--- src/rtl/display_scan_controller.sv ---
// rtl/display_scan_controller.sv - multiplexed seven-segment scan controller (optional blink: DISPLAY_BLINK_EN)
module display_scan_controller #(
`ifdef DISPLAY_BLINK_EN
   parameter int BLINK_FRAMES = 64,
`endif
   parameter int NUM_DIGITS   = 4,
   parameter int TICK_DIV     = 50000,
   parameter int BLANK_CYCLES = 2
) (
   input  logic                    clk,
   input  logic                    reset,
   input  logic                    enable,
   input  logic                    load,
   input  logic [4*NUM_DIGITS-1:0] digits_in,
   input  logic                    lzb,
`ifdef DISPLAY_BLINK_EN
   input  logic                    blink,
`endif
   output logic [3:0]              digit_out,
   output logic [NUM_DIGITS-1:0]   anode,
   output logic                    frame_done,
   output logic                    update_ack
);

   localparam int PW = (TICK_DIV > 1) ? $clog2(TICK_DIV) : 1;
   localparam int IW = $clog2(NUM_DIGITS);
   localparam logic [PW-1:0] PH_LAST       = PW'(TICK_DIV - 1);
   localparam logic [PW-1:0] PH_BLANK_LAST = PW'(BLANK_CYCLES - 1);
   localparam logic [IW-1:0] IDX_LAST      = IW'(NUM_DIGITS - 1);

   typedef enum logic [0:0] {BLANK, SHOW} state_t;

   state_t                  state_q, state_d;
   logic [PW-1:0]           phase_q, phase_d;
   logic [IW-1:0]           idx_q, idx_d;
   logic                    wrap;

   logic [4*NUM_DIGITS-1:0] active_q, pending_q;
   logic                    pending_valid_q;
   logic                    commit_pt;

   logic [3:0]              sel_digit;
   logic                    blank_lz;
   logic                    zero_run;
   logic [NUM_DIGITS-1:0]   anode_d;
   logic [3:0]              digit_d;

`ifdef DISPLAY_BLINK_EN
   localparam int BW = $clog2(BLINK_FRAMES + 1);
   localparam logic [BW-1:0] BLINK_LAST = BW'(BLINK_FRAMES - 1);
   logic [BW-1:0]           blink_cnt_q;
   logic                    blink_on_q;
`endif

   // Scan state register: phase counter, digit index and BLANK/SHOW state
   always_ff @(posedge clk) begin
      if (reset) begin
         state_q <= BLANK;
         phase_q <= '0;
         idx_q   <= '0;
      end else begin
         state_q <= state_d;
         phase_q <= phase_d;
         idx_q   <= idx_d;
      end
   end

   // Next-state logic; a disabled scan parks at digit 0 in BLANK
   always_comb begin
      state_d = state_q;
      phase_d = phase_q;
      idx_d   = idx_q;
      wrap    = 1'b0;
      if (!enable) begin
         state_d = BLANK;
         phase_d = '0;
         idx_d   = '0;
      end else begin
         case (state_q)
            BLANK: begin
               phase_d = phase_q + PW'(1);
               if (phase_q == PH_BLANK_LAST) state_d = SHOW;
            end
            SHOW: begin
               if (phase_q == PH_LAST) begin
                  phase_d = '0;
                  state_d = BLANK;
                  wrap    = (idx_q == IDX_LAST);
                  idx_d   = wrap ? '0 : idx_q + IW'(1);
               end else begin
                  phase_d = phase_q + PW'(1);
               end
            end
            default: state_d = BLANK;
         endcase
      end
   end

   // Frame boundaries and every disabled cycle are safe points to swap the displayed value
   assign commit_pt = wrap | ~enable;

   // Double buffer: loads land in pending and move to active only at a commit point
   always_ff @(posedge clk) begin
      if (reset) begin
         active_q        <= '0;
         pending_q       <= '0;
         pending_valid_q <= 1'b0;
         frame_done      <= 1'b0;
         update_ack      <= 1'b0;
      end else begin
         frame_done <= wrap;
         update_ack <= 1'b0;
         if (commit_pt && load) begin
            active_q        <= digits_in;
            pending_valid_q <= 1'b0;
            update_ack      <= 1'b1;
         end else if (commit_pt && pending_valid_q) begin
            active_q        <= pending_q;
            pending_valid_q <= 1'b0;
            update_ack      <= 1'b1;
         end else if (load) begin
            pending_q       <= digits_in;
            pending_valid_q <= 1'b1;
         end
      end
   end

   // Select the current digit and decide whether it is a suppressed leading zero
   always_comb begin
      sel_digit = 4'hF;
      blank_lz  = 1'b0;
      zero_run  = 1'b1;
      for (int i = NUM_DIGITS - 1; i >= 1; i--) begin
         zero_run = zero_run & (active_q[4*i +: 4] == 4'd0);
         if (idx_q == IW'(i)) blank_lz = lzb & zero_run;
      end
      for (int i = 0; i < NUM_DIGITS; i++) begin
         if (idx_q == IW'(i)) sel_digit = active_q[4*i +: 4];
      end
   end

`ifdef DISPLAY_BLINK_EN
   // Blink phase toggles every BLINK_FRAMES frames; blink low holds it on
   always_ff @(posedge clk) begin
      if (reset || !blink) begin
         blink_cnt_q <= '0;
         blink_on_q  <= 1'b1;
      end else if (wrap) begin
         if (blink_cnt_q == BLINK_LAST) begin
            blink_cnt_q <= '0;
            blink_on_q  <= ~blink_on_q;
         end else begin
            blink_cnt_q <= blink_cnt_q + BW'(1);
         end
      end
   end
`endif

   // Output decode: anode active-low only in SHOW for a visible digit; codes above 9 blank the decoder
   always_comb begin
      anode_d = '1;
      digit_d = 4'hF;
      if (enable && state_q == SHOW && !blank_lz) begin
         anode_d = ~(NUM_DIGITS'(1) << idx_q);
         digit_d = (sel_digit > 4'd9) ? 4'hF : sel_digit;
      end
`ifdef DISPLAY_BLINK_EN
      if (blink && !blink_on_q) anode_d = '1;
`endif
   end

   // Registered outputs keep the panel drivers glitch-free
   always_ff @(posedge clk) begin
      if (reset) begin
         anode     <= '1;
         digit_out <= 4'hF;
      end else begin
         anode     <= anode_d;
         digit_out <= digit_d;
      end
   end

endmodule
--- config.mk ---
export PLATFORM = ihp-sg13g2
export DESIGN_NAME = display_scan_controller
export DESIGN_NICKNAME = d
export VERILOG_FILES = /design/src/rtl/display_scan_controller.sv
export SDC_FILE = /design/constraint.sdc
export NUM_CORES = 1
export LEC_CHECK = 0
export BUFFER_PORTS_ARGS = -buffer_cell sg13g2_buf_2
export CAP_MARGIN = 10
export CORE_UTILIZATION = 54
export CTS_BUF_LIST = sg13g2_buf_4
export CTS_CLUSTER_DIAMETER = 200
export CTS_CLUSTER_SIZE = 6
export DETAILED_ROUTE_END_ITERATION = 10
export MAX_ROUTING_LAYER = Metal4
export PLACE_DENSITY = 0.88
export SYNTH_ARGS = -nofsm -noshare
export SYNTH_HDL_FRONTEND = slang
export SYNTH_SLANG_ARGS = --single-unit
--- constraint.sdc ---
create_clock -name clk -period 1.3 [get_ports clk]
set_input_delay 0.13 -clock clk [delete_from_list [all_inputs] [get_ports clk]]
set_output_delay 0.13 -clock clk [all_outputs]
set_load 0.03 [all_outputs]
**After elaboration in Yosys (flattened, before gate mapping)**

Index checks and enable logic that the tools add are counted.

- Register bits: 62

- $add $sub $neg: 2
- Order comparisons: 1
- Eq/ne operators: 5
- Shift-type cells: 1
- Muxes and demuxes: 20
- Bitwise gates (word level): 12
- Reductions and logical operators: 16

Operator list:

| cell | count |
|---|---|
| 16-bit 2-to-1 mux | 3 |
| 16-bit one-hot mux with 2 select lines | 1 |
| 16-bit by 1-bit adder with 16-bit output, second input constant | 1 |
| 16-bit by 1-bit == test with 1-bit output, second input constant | 1 |
| 16-bit == test, second input constant | 1 |
| 4-bit 2-to-1 mux | 4 |
| 4-bit logical NOT | 3 |
| 1-bit 2-to-1 mux | 10 |
| 3-bit OR reduction | 2 |
| 1-bit bitwise AND | 5 |
| 1-bit NOT | 5 |
| 2-bit == test, second input constant | 2 |
| 4-bit greater-than comparator, second input constant | 1 |
| 1-bit logical AND | 4 |
| 4-bit NOT | 1 |
| 2-bit OR reduction | 2 |
| 1-bit by 2-bit left shift with 4-bit output, first input constant | 1 |
| 3-bit AND reduction | 1 |
| 2-bit by 1-bit adder with 2-bit output, second input constant | 1 |
| 2-bit by 1-bit == test with 1-bit output, second input constant | 1 |
| 2-bit logical NOT | 1 |
| 2-bit 2-to-1 mux | 1 |
| 1-bit one-hot mux with 2 select lines | 1 |
| 2-bit AND reduction | 1 |
| 3 further kinds | 3 |

**Logic depth before layout (Yosys ltp)**

Gate-level depths: netlist of the first run.

- Word-level depth: 9
- Depth in mapped cells: 7
- Mapped depth without buffers: 4

**Worst setup path before layout of the first run**

Ideal clock, no wire load.

- Kind: register to register
- From: register phase_q[0]
- To: register update_ack
- Setup time: 0.116 ns
- Arrival: 1.091 ns
- Data required time: 1.184 ns
- Slack: 0.093 ns
- Stages on the path, launching flop included: 7
- Buffers on the path: 2
- Period minus slack after synthesis: 1.207 ns
- Cell sequence: dfrbpq_1 -> nand4_1 -> or3_2 -> o21ai_1 -> buf_2 -> buf_8 -> and2_1

- Word-level cells in the longest chain between the ends: 8
- Elaborated cells on any way between the ends: 9
- Those cells by class: 1 x eq/ne; 5 x mux; 1 x bitwise; 2 x reduce/logical

RTL lines:

| item | RTL line | text |
|---|---|---|
| from (decl) | 34 | `logic [PW-1:0] phase_q, phase_d;` |
| from (signal assigned) | 63 | `phase_q <= phase_d;` |
| 16-bit == test (*) | 85 | `if (phase_q == PH_LAST) begin` |
| 1-bit 2-to-1 mux (*) | 85 |  |
| 1-bit 2-to-1 mux (*) | 79 | `case (state_q)` |
| 1-bit 2-to-1 mux (*) | 74 | `if (!enable) begin` |
| 1-bit bitwise OR (*) | 100 | `assign commit_pt = wrap \| ~enable;` |
| 1-bit logical AND | 117 | `end else if (commit_pt && pending_valid_q) begin` |
| 1-bit 2-to-1 mux | 117 |  |
| 1-bit 2-to-1 mux (*) | 113 | `if (commit_pt && load) begin` |
| to (signal assigned) | 112 | `update_ack <= 1'b0;` |
| to (signal assigned) | 116 | `update_ack <= 1'b1;` |
| to (signal assigned) | 120 | `update_ack <= 1'b1;` |
| to (decl) | 22 | `output logic update_ack` |

Every way passes the cells marked *; elsewhere a longest branch is shown, timed or not.
A chain may end at the register's enable or synchronous reset.

**Worst setup path in the final report of the first run**

- From: register phase_q[2]
- To: register pending_q[7]

- Word-level cells in the longest chain between the ends: 8
- Elaborated cells on any way between the ends: 10
- Those cells by class: 1 x eq/ne; 3 x mux; 3 x bitwise; 3 x reduce/logical

RTL lines:

| item | RTL line | text |
|---|---|---|
| 16-bit == test (*) | 85 |  |
| 1-bit 2-to-1 mux (*) | 85 |  |
| 1-bit 2-to-1 mux (*) | 79 |  |
| 1-bit 2-to-1 mux (*) | 74 |  |
| 1-bit bitwise OR (*) | 100 |  |
| 1-bit logical AND, on equally long branches | 117, 113 |  |
| 1-bit NOT (no source line) | n/a |  |
| 3-bit AND reduction (no source line) (*) | n/a |  |
| to (signal assigned) | 122 | `pending_q <= digits_in;` |
| to (decl) | 38 | `logic [4*NUM_DIGITS-1:0] active_q, pending_q;` |

Marks and branches as above.

==> results of run 1 <==
cell families (layout without fill, tap and decap cells):
kind of cell / count (synthesis) / count (layout) / share of synthesized area
simple gates: 136 / 136 / 0.218
flops: 62 / 62 / 0.519
compound gates: 54 / 54 / 0.101
buf+inv: 44 / 105 / 0.0576
mux: 21 / 21 / 0.0805
xor+xnor: 9 / 9 / 0.0223
other cells: 1 / 62 / 0.00124
metrics by stage:
stage	setup WS, ns	cell area (um^2)	power (mW)	cells
global route	-0.0142	6900	3.93	449
finish	0.0734	6900	3.79	449
floorplan	0.0928	6300	2.85	388
global placement	0.0607	6590	2.91	428
CTS	0.00384	6850	3.82	447
detailed placement	-0.0131	6590	2.92	428
power by group:
| part | total [mW] | internal (mW) | switching, mW |
|---|---|---|---|
| Sequential | 2.65 | 2.62 | 0.0272 |
| Clock | 0.897 | 0.478 | 0.418 |
| Combinational | 0.247 | 0.116 | 0.131 |
| Total | 3.79 | 3.22 | 0.577 |
cell type report:
| type | instances | area share |
|---|---|---|
| Multi-Input combinational cell | 220 | 0.362 |
| Sequential cell | 62 | 0.440 |
| Timing Repair Buffer | 62 | 0.0763 |
| Tie cell | 62 | 0.0652 |
| Clock inverter | 2 | 0.00158 |
| Clock buffer | 17 | 0.0358 |
| Inverter | 24 | 0.0189 |
registers in the layout (all words and copies together), names as in the netlist:
name / cells
active_q: 16
anode: 4
digit_out: 4
frame_done: 1
idx_q: 2
pending_q: 16
pending_valid_q: 1
phase_q: 16
state_q: 1
update_ack: 1
metal layers:
layer   wire length (um)  global-route usage
Metal2              5200               0.195
Metal5                 0                   -
Metal4               305            0.000241
Metal3              4300               0.112
how the worst min path moves through the flow:
stage	startpoint	end	depth (start not counted)
after floorplan	active_q[2]	active_q[2]	2
after global placement	idx_q[0]	anode[1]	1
after detailed placement	idx_q[0]	anode[1]	1
after CTS	reset	active_q[7]	2
after global routing	reset	active_q[7]	2
final	reset	active_q[7]	2
cells in the mapped netlist:
cell	number	area share
mux4_1	4	0.026
and4_1	1	0.0025
nand3_1	14	0.022
or3_1	3	0.0065
nor3_1	6	0.0093
a21oi_1	9	0.014
nand2b_1	19	0.029
nand4_1	10	0.019
dfrbpq_1	62	0.52
and2_1	4	0.0062
or2_1	2	0.0031
nor4_1	6	0.011
and3_1	3	0.0065
nand2_1	7	0.0087
tiehi	1	0.0012
buf_1	13	0.016
buf_2	3	0.0046
inv_1	24	0.022
a21oi_2	2	0.0050
buf_8	3	0.012
xor2_1	2	0.0050
a221oi_1	17	0.042
mux2_2	6	0.020
or3_2	3	0.0074
xnor2_1	7	0.017
or4_2	1	0.0028
o21ai_1	26	0.040
buf_4	1	0.0025
nor3_2	1	0.0028
mux2_1	11	0.034
or4_1	1	0.0025
nor2b_1	33	0.051
nand3b_1	1	0.0022
nor2_1	21	0.026
what timing repair did:
action	4_1_cts	5_1_grt
endpoints found under the setup margin	3	39
resized for setup	1	6
hold buffers	0	0
pin swaps	1	2
setup buffers	0	2
==> impl_results.md, run 1 <==
* Initial DRC count at 161
* FF-to-FF Start: phase_q[2]
* CTS tree: done
* Layout area overhead at 17.8%
* Chip Width at about 140 um
* Critical path's slowest cell: dfrbpq_1
* CP Launch Point: phase_q[2]
* Final antenna-violating net count at 0
* Slew margin rel. at 0.878
* VDD IR max at 6590 uV
* Hold_ws at roughly 0.037 ns
* Crit start category: flop
* HPWL after DPL at 7.80 mm
* Fraction of layout cells with a size suffix above 1 at 0.160
* Full die area at 19400 um^2
* Largest net degree at the start of global routing at 17
* Final-report max-slew violation count at 0
* Clk buf depth at 2
* Worst Max-Slew Pin Slew at 0.306 ns
* Core area at about 11000 um^2
* Status: finished, violations left
* CP endpoint: pending_q[7]
* Final wirelength at 9.81 mm
* WP depth at 6
* Core Util, Final at 0.652
* Worst hold-check path type: in -> reg
* Max-fanout violation count at 1
* Crit path DAT at 1.38 ns
* Setup Skew at 0.00574 ns
* Row count at 27
* Later-pin clock latency in the skew report at 0.27 ns
* Well tap count at 0
* Num Clock Sinks at between 60 and 70
* CTS H-Tree Depth at 4
* Post-Synthesis Cells at 327
* Critical path endpoint category: flop
* Multi-input logic area at 2500 um^2
* CTS Buf Count at 17
* Vias in the first global route at 2640
* Antenna violations before repair at 0
* Max incr delay on CP at ~0.23 ns
* First-pass GRT wire length at 16.1 mm
* Routed len/inst at 21.8 um
* Port bufs at 30
* Reg-to-reg endpoint: pending_q[7]
* Final min period at 1.23 ns
* Finish-stage setup viols at 0
* Mean Syn Cell Area at 17.9 um^2
* Fin crit share at 0.944
* # DRC at 0
* Antenna Cells at 0
* CP Class: reg -> reg
* Grt ovf at 0
* Max-Cap Viols at 0
* Root Driver: buf_4
* RSZ-0062 raised after global routing: yes
* Most common cell after layout, fill and taps aside: tiehi
* Worst reg2reg path depth at 6
* Seq/Total Area, Yosys at 0.519
* R2R Setup Slk at 0.07 ns
* Initial Utilization at 0.553
* Crit Path Max Fanout at 5
* Critical path data required time at 1.45 ns
* Cell family with most CP delay: simple AND/OR/NAND/NOR gates
* Most frequent cells in the layout: 62 x tiehi, 61 x dfrbpq_1, 38 x buf_2
* WP buf/inv at 2
* Violated checks: fanout limit
* First-pass DRT Iterations at 4
* Yosys warnings at 1
* Clock transition at the registers of the reported paths at 0.04 ns
* Synth Register Bits at 62
* Fill cells at 519
* Fmax at 815 MHz
* Die height at about 140 um
* Total Nets Final at 470
* Gpl congestion at 0.593
* Pwr per Cell Area at 550 nW/um^2
* Total number of vias at 2582
* FF+latch area at between 3000 and 4000 um^2
* Vias per inst at 5.75
* Final Hold Vio Count at 0
* I/O pin count at 31
* LEAKAGE at 263 nW
* CP cell instances: nand4_1 -> buf_2 -> nor3_2 -> a21oi_2 -> buf_1 -> mux2_1
* Total Routing Usage GR at 0.103
* Syn Std Cell Area at 5860 um^2
* Netlist cell types at 34
* Final setup TNS at 0 ns
Note: power is estimated with default switching activity, not from simulation.
==> run 2: changes to the inputs <==
==> config.mk (replaced) <==
export PLATFORM = ihp-sg13g2
export DESIGN_NAME = display_scan_controller
export DESIGN_NICKNAME = d
export VERILOG_FILES = /design/src/rtl/display_scan_controller.sv
export SDC_FILE = /design/constraint.sdc
export NUM_CORES = 1
export LEC_CHECK = 0
export ABC_CLOCK_PERIOD_IN_PS = 1300
export CAP_MARGIN = 10
export CORE_UTILIZATION = 55
export CTS_BUF_LIST = sg13g2_buf_4
export CTS_CLUSTER_DIAMETER = 200
export CTS_CLUSTER_SIZE = 6
export DETAILED_ROUTE_END_ITERATION = 10
export DONT_BUFFER_PORTS = 1
export MAX_ROUTING_LAYER = Metal4
export PLACE_DENSITY = 0.85
export SYNTH_ARGS = -nofsm -noshare
export SYNTH_HDL_FRONTEND = slang
export SYNTH_SLANG_ARGS = --single-unit
==> impl_results.md, run 2 (same netlist as run 1, synthesis figures left out) <==
* Gpl congestion at 0.594
* Total Nets Final at 438
* Total number of vias at 2576
* Cell area after layout at 6650 um^2
* Final min period at ~1.2 ns
* Fmax at 802 MHz
* Clk buf depth at 2
* Most frequent cells in the layout: 62 x tiehi, 61 x dfrbpq_1, 33 x nor2b_1
* Initial DRC count at 255
* # DRC at 0
* Pwr per Cell Area at 570 nW/um^2
* Fin crit share at 0.959
* Setup Skew at 0.00550 ns
* Reg-to-reg endpoint: active_q[7]
* Metal3 wire len at about 4.4 mm
* Slew margin rel. at 0.869
* Later-pin clock latency in the skew report at 0.28 ns
* WL Metal2 at 5.21 mm
* Most common cell after layout, fill and taps aside: tiehi
* Layout area overhead at 13.5%
* LEAKAGE at 249 nW
* Row count at 26
* VDD IR max at 7340 uV
* Final-report max-slew violation count at 0
* First-pass GRT wire length at 16.0 mm
* R2R Setup Slk at 0.05 ns
* Num Clock Sinks at between 60 and 70
* Routed wl Metal4 at 486 um
* Status: finished, violations left
* Vias in the first global route at 2522
* Vias per inst at 6.18
* Critical path endpoint category: flop
* Multi-input logic area at 2500 um^2
* Chip Width at 138 um
* Max-Cap Viols at 0
* Initial Utilization at 0.580
* Fill cells at ~470
* Root Driver: buf_4
* First-pass DRT Iterations at 4
* CTS tree: done
* HPWL after DPL at 7.51 mm
* Max-fanout violation count at 2
* Routed len/inst at 24.3 um
* Final wirelength at 10.1 mm
* Worst Max-Slew Pin Slew at 0.327 ns
* CP Launch Point: phase_q[5]
* Crit path DAT at 1.39 ns
* Largest net degree at the start of global routing at 37
* I/O pin count at 31
* Antenna Cells at 0
* Crit Path Max Fanout at 8
* Fraction of layout cells with a size suffix above 1 at 0.0935
* Biggest regs: active_q: 16 flops, pending_q: 16 flops, phase_q: 16 flops
* CTS Buf Count at 17
* Well tap count at 0
* Die height at 138 um
* Crit start category: flop
* Grt ovf at 0
* Port bufs at 0
* Finish-stage setup viols at 0
* Final antenna-violating net count at 0
* Worst reg2reg path depth at 5
* Final Hold Vio Count at 0
* Violated checks: fanout limit
* Clock transition at the registers of the reported paths at roughly 0.040 ns
* Power, Total at 3.79 mW
* Cell Area, Placed at 6260 um^2
* Core area at 10100 um^2
* Worst hold-check path type: in -> reg
* FF-to-FF Start: phase_q[5]
* CP Class: reg -> reg
* FF+latch area at 3040 um^2
* CTS H-Tree Depth at 4
* CP endpoint: active_q[7]
* Total Routing Usage GR at 0.105
* Full die area at around 19000 um^2
* Antenna violations before repair at 0
* Critical path data required time at 1.45 ns
[run 2: power breakdown]
part / total, mW / switching, mW / internal (mW)
Sequential: 2.65 / 0.0303 / 2.62
Combinational: 0.215 / 0.112 / 0.104
Clock: 0.922 / 0.443 / 0.479
Total: 3.79 / 0.585 / 3.21
[run 2: per-stage QoR]
step	instances	setup slack [ns]	hold slack (ns)	utilization	setup TNS, ns
2_1_floorplan	388	0.0928	0.282	-	0
3_5_place_dp	391	0.0159	0.214	0.620	0
3_3_place_gp	391	0.0848	0.211	0.620	0
4_1_cts	411	0.000447	0.00132	0.649	0
5_1_grt	417	-0.0325	-0.00318	0.658	-0.256
6_report	417	0.0539	0.0132	0.658	0
[run 2: metal layers]
layer,vias up,share of wire,track usage
Metal1,1319,-,-
Metal2,1176,0.51,0.198
Metal3,81,0.44,0.114
Metal4,0,0.048,0
Metal5,-,0,-
[run 2: worst max-delay path, stage by stage, from the launching register on]
cell	delay, ns
dfrbpq_1	0.21
nor3_1	0.22
nand3_1	0.20
o21ai_1	0.22
buf_2	0.18
a221oi_1	0.09
[run 2: how the worst min path moves through the flow]
stage | end | start | slack (ns) | depth (start not counted)
floorplan | active_q[2] | active_q[2] | 0.28 | 2
global placement | active_q[4] | reset | 0.21 | 1
detailed placement | active_q[4] | reset | 0.21 | 1
CTS | update_ack | reset | 0.001 | 2
global route | pending_q[4] | reset | -0.003 | 2
finish | pending_q[8] | reset | 0.01 | 2
[run 2: area by class of cell]
type | count | share of cell area
Multi-Input combinational cell | 220 | 0.376
Clock inverter | 2 | 0.00164
Timing Repair Buffer | 30 | 0.0410
Clock buffer | 17 | 0.0371
Sequential cell | 62 | 0.457
Tie cell | 62 | 0.0677
Inverter | 24 | 0.0197
[run 2: what timing repair did]
item / in CTS / in global routing
setup buffers: 0 / 2
hold buffers: 1 / 2
gates resized for setup: 2 / 8
endpoints found under the setup margin: 4 / 36
pin swaps: 0 / 7
endpoints found under the hold margin: 16 / 7
